[src/rtl/mpu_sample_sequencer.sv]
// Autonomous i2c_master sequencer for the MPU sensor: wakes the device, verifies WHO_AM_I,
// then periodically bursts eight TEMP/GYRO register reads and publishes them as 16-bit samples.
module mpu_sample_sequencer #(
    parameter logic [6:0] SLAVE_ADDRESS = 7'h69,
    parameter logic [7:0] WHO_AM_I_VAL  = 8'h68,
    parameter int         PERIOD        = 1000,
    parameter int         TIMEOUT       = 255
) (
    input  logic        clk,
    input  logic        rst,
    input  logic        run,
    output logic        i2c_en,
    output logic [6:0]  i2c_slave_address,
    output logic        i2c_read_write,
    output logic [7:0]  i2c_register_address,
    output logic [7:0]  i2c_data_in,
    input  logic [7:0]  i2c_data_out,
    input  logic        i2c_done,
    output logic [15:0] temp,
    output logic [15:0] gyro_x,
    output logic [15:0] gyro_y,
    output logic [15:0] gyro_z,
    output logic        sample_valid,
    output logic        busy,
    output logic        error
);

    localparam int TW = $clog2(TIMEOUT + 1);
    localparam int PW = $clog2(PERIOD + 1);
    // The transaction is abandoned on the edge where the count would reach TIMEOUT,
    // so i2c_en stays high for exactly TIMEOUT cycles.
    localparam logic [TW-1:0] T_LAST = TW'(TIMEOUT - 1);
    localparam logic [PW-1:0] P_LAST = PW'(PERIOD - 1);
    localparam logic [PW-1:0] P_MAX  = '1;

    localparam logic [7:0] REG_PWR_MGMT_1 = 8'h6B;
    localparam logic [7:0] REG_WHO_AM_I   = 8'h75;
    localparam logic [7:0] REG_FIRST_DATA = 8'h41;

    typedef enum logic [2:0] {
        IDLE, WAKE, CHECK_ID, GAP, READ, PUBLISH, WAIT_PERIOD, FAULT
    } state_t;

    state_t          state;
    state_t          state_next;
    logic [TW-1:0]   tcnt;
    logic [PW-1:0]   pcnt;
    logic [2:0]      idx;
    logic [7:0]      shadow [8];

    logic            in_txn;
    logic            next_is_txn;
    logic            txn_done;
    logic            txn_timeout;
    logic            period_up;
    logic            set_error;
    logic            burst_start;

    assign in_txn      = (state == WAKE) || (state == CHECK_ID) || (state == READ);
    assign next_is_txn = (state_next == WAKE) || (state_next == CHECK_ID) || (state_next == READ);
    // A done pulse only counts while a request is actually outstanding.
    assign txn_done    = in_txn && i2c_en && i2c_done;
    assign txn_timeout = in_txn && i2c_en && !i2c_done && (tcnt == T_LAST);
    assign period_up   = (pcnt >= P_LAST);
    assign busy        = (state != IDLE) && (state != FAULT);

    always_ff @(posedge clk or negedge rst) begin
        if (!rst) state <= IDLE;
        else      state <= state_next;
    end

    // NOTE: every variable written here gets a default first, so no path can infer a latch.
    always_comb begin
        state_next  = state;
        set_error   = 1'b0;
        burst_start = 1'b0;
        case (state)
            IDLE: if (run) state_next = WAKE;
            WAKE: begin
                if (txn_timeout) begin
                    set_error  = 1'b1;
                    state_next = FAULT;
                end else if (txn_done) begin
                    state_next = run ? CHECK_ID : IDLE;
                end
            end
            CHECK_ID: begin
                if (txn_timeout) begin
                    set_error  = 1'b1;
                    state_next = FAULT;
                end else if (txn_done) begin
                    if (i2c_data_out != WHO_AM_I_VAL) begin
                        set_error  = 1'b1;
                        state_next = FAULT;
                    end else if (run) begin
                        state_next  = GAP;
                        burst_start = 1'b1;
                    end else begin
                        state_next = IDLE;
                    end
                end
            end
            GAP: state_next = run ? READ : IDLE;
            READ: begin
                if (txn_timeout) begin
                    set_error  = 1'b1;
                    state_next = FAULT;
                end else if (txn_done) begin
                    if (!run)            state_next = IDLE;
                    else if (idx == 3'd7) state_next = PUBLISH;
                    else                 state_next = GAP;
                end
            end
            PUBLISH: state_next = run ? WAIT_PERIOD : IDLE;
            WAIT_PERIOD: begin
                if (!run) begin
                    state_next = IDLE;
                end else if (period_up) begin
                    state_next  = GAP;
                    burst_start = 1'b1;
                end
            end
            FAULT: if (!run) state_next = IDLE;
            default: state_next = IDLE;
        endcase
    end

    always_ff @(posedge clk or negedge rst) begin
        if (!rst) begin
            i2c_en               <= 1'b0;
            i2c_slave_address    <= '0;
            i2c_read_write       <= 1'b0;
            i2c_register_address <= '0;
            i2c_data_in          <= '0;
            tcnt                 <= '0;
            pcnt                 <= '0;
            idx                  <= '0;
            error                <= 1'b0;
            sample_valid         <= 1'b0;
            temp                 <= '0;
            gyro_x               <= '0;
            gyro_y               <= '0;
            gyro_z               <= '0;
        end else begin
            // Dropping en on the done edge leaves a one-cycle low gap before a back-to-back request.
            i2c_en <= next_is_txn && !txn_done && !txn_timeout;
            tcnt   <= i2c_en ? tcnt + 1'b1 : '0;

            if (next_is_txn && (state_next != state)) begin
                i2c_slave_address <= SLAVE_ADDRESS;
                case (state_next)
                    WAKE: begin
                        i2c_read_write       <= 1'b0;
                        i2c_register_address <= REG_PWR_MGMT_1;
                        i2c_data_in          <= 8'h00;
                    end
                    CHECK_ID: begin
                        i2c_read_write       <= 1'b1;
                        i2c_register_address <= REG_WHO_AM_I;
                    end
                    default: begin
                        i2c_read_write       <= 1'b1;
                        i2c_register_address <= REG_FIRST_DATA + {5'd0, idx};
                    end
                endcase
            end

            if (burst_start || (state_next == IDLE))          idx <= '0;
            else if ((state == READ) && txn_done && (idx != 3'd7)) idx <= idx + 1'b1;

            if (burst_start)        pcnt <= '0;
            else if (pcnt != P_MAX) pcnt <= pcnt + 1'b1;

            if ((state == IDLE) && (state_next == WAKE)) error <= 1'b0;
            else if (set_error)                          error <= 1'b1;

            sample_valid <= (state == PUBLISH);
            if (state == PUBLISH) begin
                temp   <= {shadow[0], shadow[1]};
                gyro_x <= {shadow[2], shadow[3]};
                gyro_y <= {shadow[4], shadow[5]};
                gyro_z <= {shadow[6], shadow[7]};
            end
        end
    end

    // NOTE: the shadow bytes carry no reset; outputs only load from them after a full burst rewrote all eight.
    always_ff @(posedge clk) begin
        if ((state == READ) && txn_done) shadow[idx] <= i2c_data_out;
    end

endmodule
[config.mk]
export PLATFORM = asap7
export DESIGN_NAME = mpu_sample_sequencer
export DESIGN_NICKNAME = d
export VERILOG_FILES = /design/src/rtl/mpu_sample_sequencer.sv
export SDC_FILE = /design/constraint.sdc
export NUM_CORES = 1
export LEC_CHECK = 0
export ABC_AREA = 1
export BUFFER_PORTS_ARGS = -buffer_cell BUFx2_ASAP7_75t_R
export CAP_MARGIN = 20
export CORE_MARGIN = 0.75
export CORE_UTILIZATION = 53
export CORNER = WC
export DETAILED_ROUTE_END_ITERATION = 10
export PLACE_DENSITY = 0.8
export SLEW_MARGIN = 20
export SYNTH_ARGS = -nofsm -noshare
export SYNTH_HDL_FRONTEND = slang
export SYNTH_SLANG_ARGS = --single-unit
[constraint.sdc]
# times in ps, capacitances in fF
create_clock -name clk -period 616 [get_ports clk]
set_input_delay 92.4 -clock clk [delete_from_list [all_inputs] [get_ports clk]]
set_output_delay 92.4 -clock clk [all_outputs]
set_load 1 [all_outputs]
==> out/metrics.cfg, run 1 <==
[status]
status=completed

[worst_setup_path]
arrival_ps=696
cp.required_ps=706
r2r_setup_slack_ps=10
cp-start-kind=register
path_max_fanout=6
reg2reg_depth=15
end_kind=register
r2r_end=i2c_register_address[2]
crit_type=reg -> reg
r2r_start=state[1]

[layout]
layout_commonest_cell=BUFx2
stdcell_count=1197
final_util=0.648
final_area_um2=138
n_antenna_cell=0
nets=1088
syn2layout_area_growth_pct=21.3
drive_above_1_share=0.262
regArea_um2=56.2
fill_cells=1068
layout_common_cells=BUFx2 (142), INVx1 (138), NOR2x1 (114), AO21x1 (102)
multiInputGateArea_um2=47.4

[placed_design]
post-place-cells=1139
placed_area_um2=128
port_buffers=91
dpl.hpwl_um=1460
globalplace.congestion=0.538
post-place-ws_ps=-8.40

[sta]
tightest_slew_ps=223
setup_ws_ps=9.92
setup_viol=0
fmax_mhz=1650
holdWs_ps=18.4
hold_violations=0
skew_ps=8.78
final_max_slew_viol_count=0
finalCritPeriodShare=0.984
slew_headroom=0.304
min_period_ps=606
rsz0062_at_grt=yes

[clocking]
clock_latency_ps=125
cts_tree=done
clk_pin_slew_ps=26
ctsLongestPathBuffers=2
clkSinkCount=163
cts-root-buf=BUFx4
cts_buffers=17
htreeDepth=4

[drt]
initialDrtViolationCount=172
wirelength_um=1990
wl_m4_um=186
drcViolationCount=0
wl_per_cell_um=1.66
viasPerCell=6.18
routed-wl-m3_um=1010
via_count=7396
drtPass1Iterations=4
ant_nets=0
dr.max_layer_used=M5
routedLengthm2_um=741

[floorplan]
dieArea_um2=261
row_count=54
num_io_pins=104
core_area_um2=213
initial_core_util=0.534
die_y_um=16.2
die_x_um=16.2

[yosys]
synth_cell_types=34
ys_warn_count=1
ys_ff_latch=163
syn-instance-count=836
synth_seq_area_share=0.493
syn_avg_cell_area_um2=0.136
syn_area_um2=114

[power_and_ir_drop]
peakVddDrop_uv=3120
power_leakage_uw=1.61
p_per_area_nw_per_um2=6770

[global_routing]
grt_use_total=0.0959
grt_pass1_vias=7031
grt_max_degree=109
grt_pass1_wl_um=3300
grt-ovfl-total=0

[flow_run]
cap_violations=0

[hold_path]
hold_class=in -> async

[kinds of logic after synthesis]
group	count (synthesis)	synth area share
compound gates	200	0.175
flops	163	0.493
other cells	2	0.000767
xor+xnor	8	0.0113
simple gates	265	0.226
buf+inv	198	0.0951
[stage by stage]
step	power (uW)	setup TNS [ps]
floorplan	583	-252
global placement	677	0
detailed placement	681	-37.4
CTS	914	0
global route	970	-68.0
finish	937	0
[worst max-delay path, stage by stage, from the launching register on]
cell         delay (ps)
DFFASRHQNx1          94
BUFx6f               45
NAND3x2              34
NAND2x2              19
OAI21x1              48
BUFx6f               43
OAI21x1              19
NAND2x1              30
OAI21x1              21
NAND2x1              33
NOR2x1               36
NAND3x1              35
OAI21x1              39
INVx3                30
OAI21x1              20
NAND2x1              22
[report_power, final]
part	switching (uW)	internal, uW	leakage, uW
clock	102	124	0.111
combinational	218	178	1.07
sequential	20.7	293	0.430
total	340	595	1.61
[Yosys cell counts]
library cell	count	area (um2)
INVx1	140	6.12
NOR2x1	115	10.1
AO21x1	102	8.92
DFFASRHQNx1	99	37.5
NAND2x1	80	7.00
DFFHQNx1	64	18.7
BUFx2	47	3.43
OA21x2	45	4.59
AOI21x1	25	2.92
OAI21x1	23	2.68
AND3x1	19	1.66
NAND3x1	12	1.92
AND2x2	8	0.700
XOR2x2	8	1.28
NOR3x1	6	0.962
OR3x1	6	0.525
AND4x1	5	0.510
NAND3x2	4	1.17
AOI211x1	3	0.525
INVx2	3	0.175
INVx3	3	0.219
NAND2x2	3	0.437
OR2x2	3	0.262
BUFx12f	2	0.525
NOR2x2	2	0.292
AND5x1	1	0.117
BUFx6f	1	0.146
INVx4	1	0.0875
INVx8	1	0.146
OA211x2	1	0.117
OAI22x1	1	0.146
OR4x1	1	0.102
TIEHIx1	1	0.0437
TIELOx1	1	0.0437
[final cells by class]
type,count,share of cell area
flip-flops and latches,163,0.406
multi-input cells,473,0.343
repair buffers,162,0.0996
inverters,148,0.0493
tie cells,111,0.0351
clock buffers,20,0.0305
well taps,108,0.0228
clock inverters,12,0.0138
[how the worst max path moves through the flow]
stage             start                       to  slack (ps)  cells past startpoint
2_1_floorplan  state[1]           i2c_read_write         -32                     15
3_3_place_gp   state[2]  i2c_register_address[3]         0.8                     16
3_5_place_dp   state[2]  i2c_register_address[2]          -8                     16
4_1_cts        state[0]               gyro_z[11]         0.9                      7
5_1_grt        state[0]  i2c_register_address[2]         -14                     15
6_report       state[1]  i2c_register_address[2]          10                     15
[sequential cells by signal, summed over array words and instances (netlist names), 3 cells and up]
register	count
idx	3
gyro_z	16
gyro_y	16
gyro_x	16
shadow	64
tcnt	8
pcnt	10
i2c_register_address	6
temp	16
state	3
[timing repair]
item,4_1_cts,5_1_grt
gates resized for setup,3,16
pin swaps,8,17
setup buffers,10,10
gates cloned,0,0
endpoints found under the hold margin,0,7
hold buffers,0,2
setup endpoints to repair,7,35
[per-layer routing]
metal / GRT usage / vias up
M6: 0 / 0
M7: 0 / -
M5: 0.0217 / 0
M3: 0.196 / 388
M2: 0.227 / 3992
M4: 0.0260 / 66
M1: - / 2950
(Power assumes the default switching activity.)
==> run 2: changes to the inputs <==
- PLACE_DENSITY: 0.8 -> not set
- PLACE_DENSITY_LB_ADDON: not set -> 0.1
==> out/metrics.cfg, run 2 (synthesis gave the netlist of run 1 again) <==
[sta]
min_period_ps=610
finalCritPeriodShare=0.990
final_max_slew_viol_count=0
tightest_slew_ps=217
slew_headroom=0.321
hold_violations=0
fmax_mhz=1640
rsz0062_at_grt=yes
skew_ps=8.77
holdWs_ps=20.1
setup_viol=0

[worst_setup_path]
cp.required_ps=707
path_max_fanout=5
cp-start-kind=register
crit_type=reg -> reg
end_kind=register
r2r_setup_slack_ps=6
r2r_start=state[1]
reg2reg_depth=15
r2r_end=i2c_read_write
arrival_ps=701

[global_routing]
grt_pass1_vias=6676
grt_use_total=0.0971
grt-ovfl-total=0
grt_pass1_wl_um=3250
grt_max_degree=84

[clocking]
cts_buffers=17
clkSinkCount=163
clock_latency_ps=125
cts-root-buf=BUFx4
htreeDepth=4
ctsLongestPathBuffers=2
clk_pin_slew_ps=26
cts_tree=done

[placed_design]
port_buffers=91
dpl.hpwl_um=1490
globalplace.congestion=0.553

[layout]
nets=1096
final_util=0.651
n_antenna_cell=0
layout_commonest_cell=BUFx2
syn2layout_area_growth_pct=21.9
layout_common_cells=BUFx2 (152), INVx1 (139), NOR2x1 (114), AO21x1 (102)
largest_reg_flops=64
fill_cells=1178
drive_above_1_share=0.264
largest_register=shadow

[hold_path]
hold_class=in -> async

[power_and_ir_drop]
peakVddDrop_uv=3270
power_leakage_uw=1.60
p_per_area_nw_per_um2=6620

[drt]
ant_nets=0
wirelength_um=2040
initialDrtViolationCount=174
drcViolationCount=0
drtPass1Iterations=3
wl_per_cell_um=1.70
via_count=7434
viasPerCell=6.17

[floorplan]
dieArea_um2=261
die_x_um=16.2
initial_core_util=0.534
row_count=54
core_area_um2=213
die_y_um=16.2
num_io_pins=104

[flow_run]
cap_violations=0

[status]
status=completed

==> run 2: critical path, stage by stage, from the launching register on <==
cell	delay [ps]
DFFASRHQNx1	93
BUFx6f	43
NAND3x2	34
NAND2x2	18
OAI21x1	50
NOR2x2	43
NAND2x2	31
INVx2	20
OAI21x1	39
NAND2x1	33
NOR2x2	25
AOI21x1	22
OAI21x1	37
BUFx3	44
NAND2x2	20
AOI21x1	19
==> run 2: power by group <==
group	internal, uW	leakage, uW	switching (uW)	total, uW
clock	117	0.105	103	221
combinational	170	1.07	214	385
sequential	293	0.430	20.2	314
==> run 2: final cells by class <==
type,count,area (um2),share of cell area
clock buffers,20,4.04,0.0291
clock inverters,12,2.48,0.0178
inverters,148,6.81,0.0490
multi-input cells,473,47.4,0.341
flip-flops and latches,163,56.2,0.404
well taps,108,3.15,0.0227
tie cells,111,4.86,0.0349
repair buffers,170,14.0,0.101
==> run 2: stage by stage <==
stage	setup TNS, ps	setup slack, ps	total power (uW)	cells	instance area (um2)
global placement	-13.9	-4.34	678	1155	129
CTS	-1.65	-1.28	904	1192	136
finish	0	6.25	919	1205	139
detailed placement	-52.4	-12.4	680	1155	129
floorplan	-252	-32.4	583	945	119
global route	-130	-17.8	952	1205	139
==> run 2: worst max-delay path by stage <==
stage	start	to	slack (ps)
after floorplan	state[1]	i2c_read_write	-32
after global placement	state[2]	i2c_register_address[3]	-4
after detailed placement	state[2]	i2c_register_address[0]	-12
after CTS	state[1]	i2c_slave_address[0]	-1
after global routing	state[2]	i2c_register_address[0]	-18
final	state[1]	i2c_read_write	6
==> run 2: metal layers <==
metal | part of all wire | GRT usage | wire length (um) | vias up
M1 | - | - | - | 2966
M2 | 0.40 | 0.233 | 810 | 4064
M6 | 0 | 0 | 0 | 0
M5 | 0.026 | 0.0232 | 53 | 0
M3 | 0.50 | 0.195 | 1020 | 331
M4 | 0.078 | 0.0269 | 159 | 73
M7 | 0 | 0 | 0 | -
==> run 2: timing repair <==
action	CTS	global route
endpoints found under the hold margin	0	5
hold buffers	0	2
endpoints found under the setup margin	5	11
pin swaps	5	16
resized for setup	0	9
setup buffers	5	7
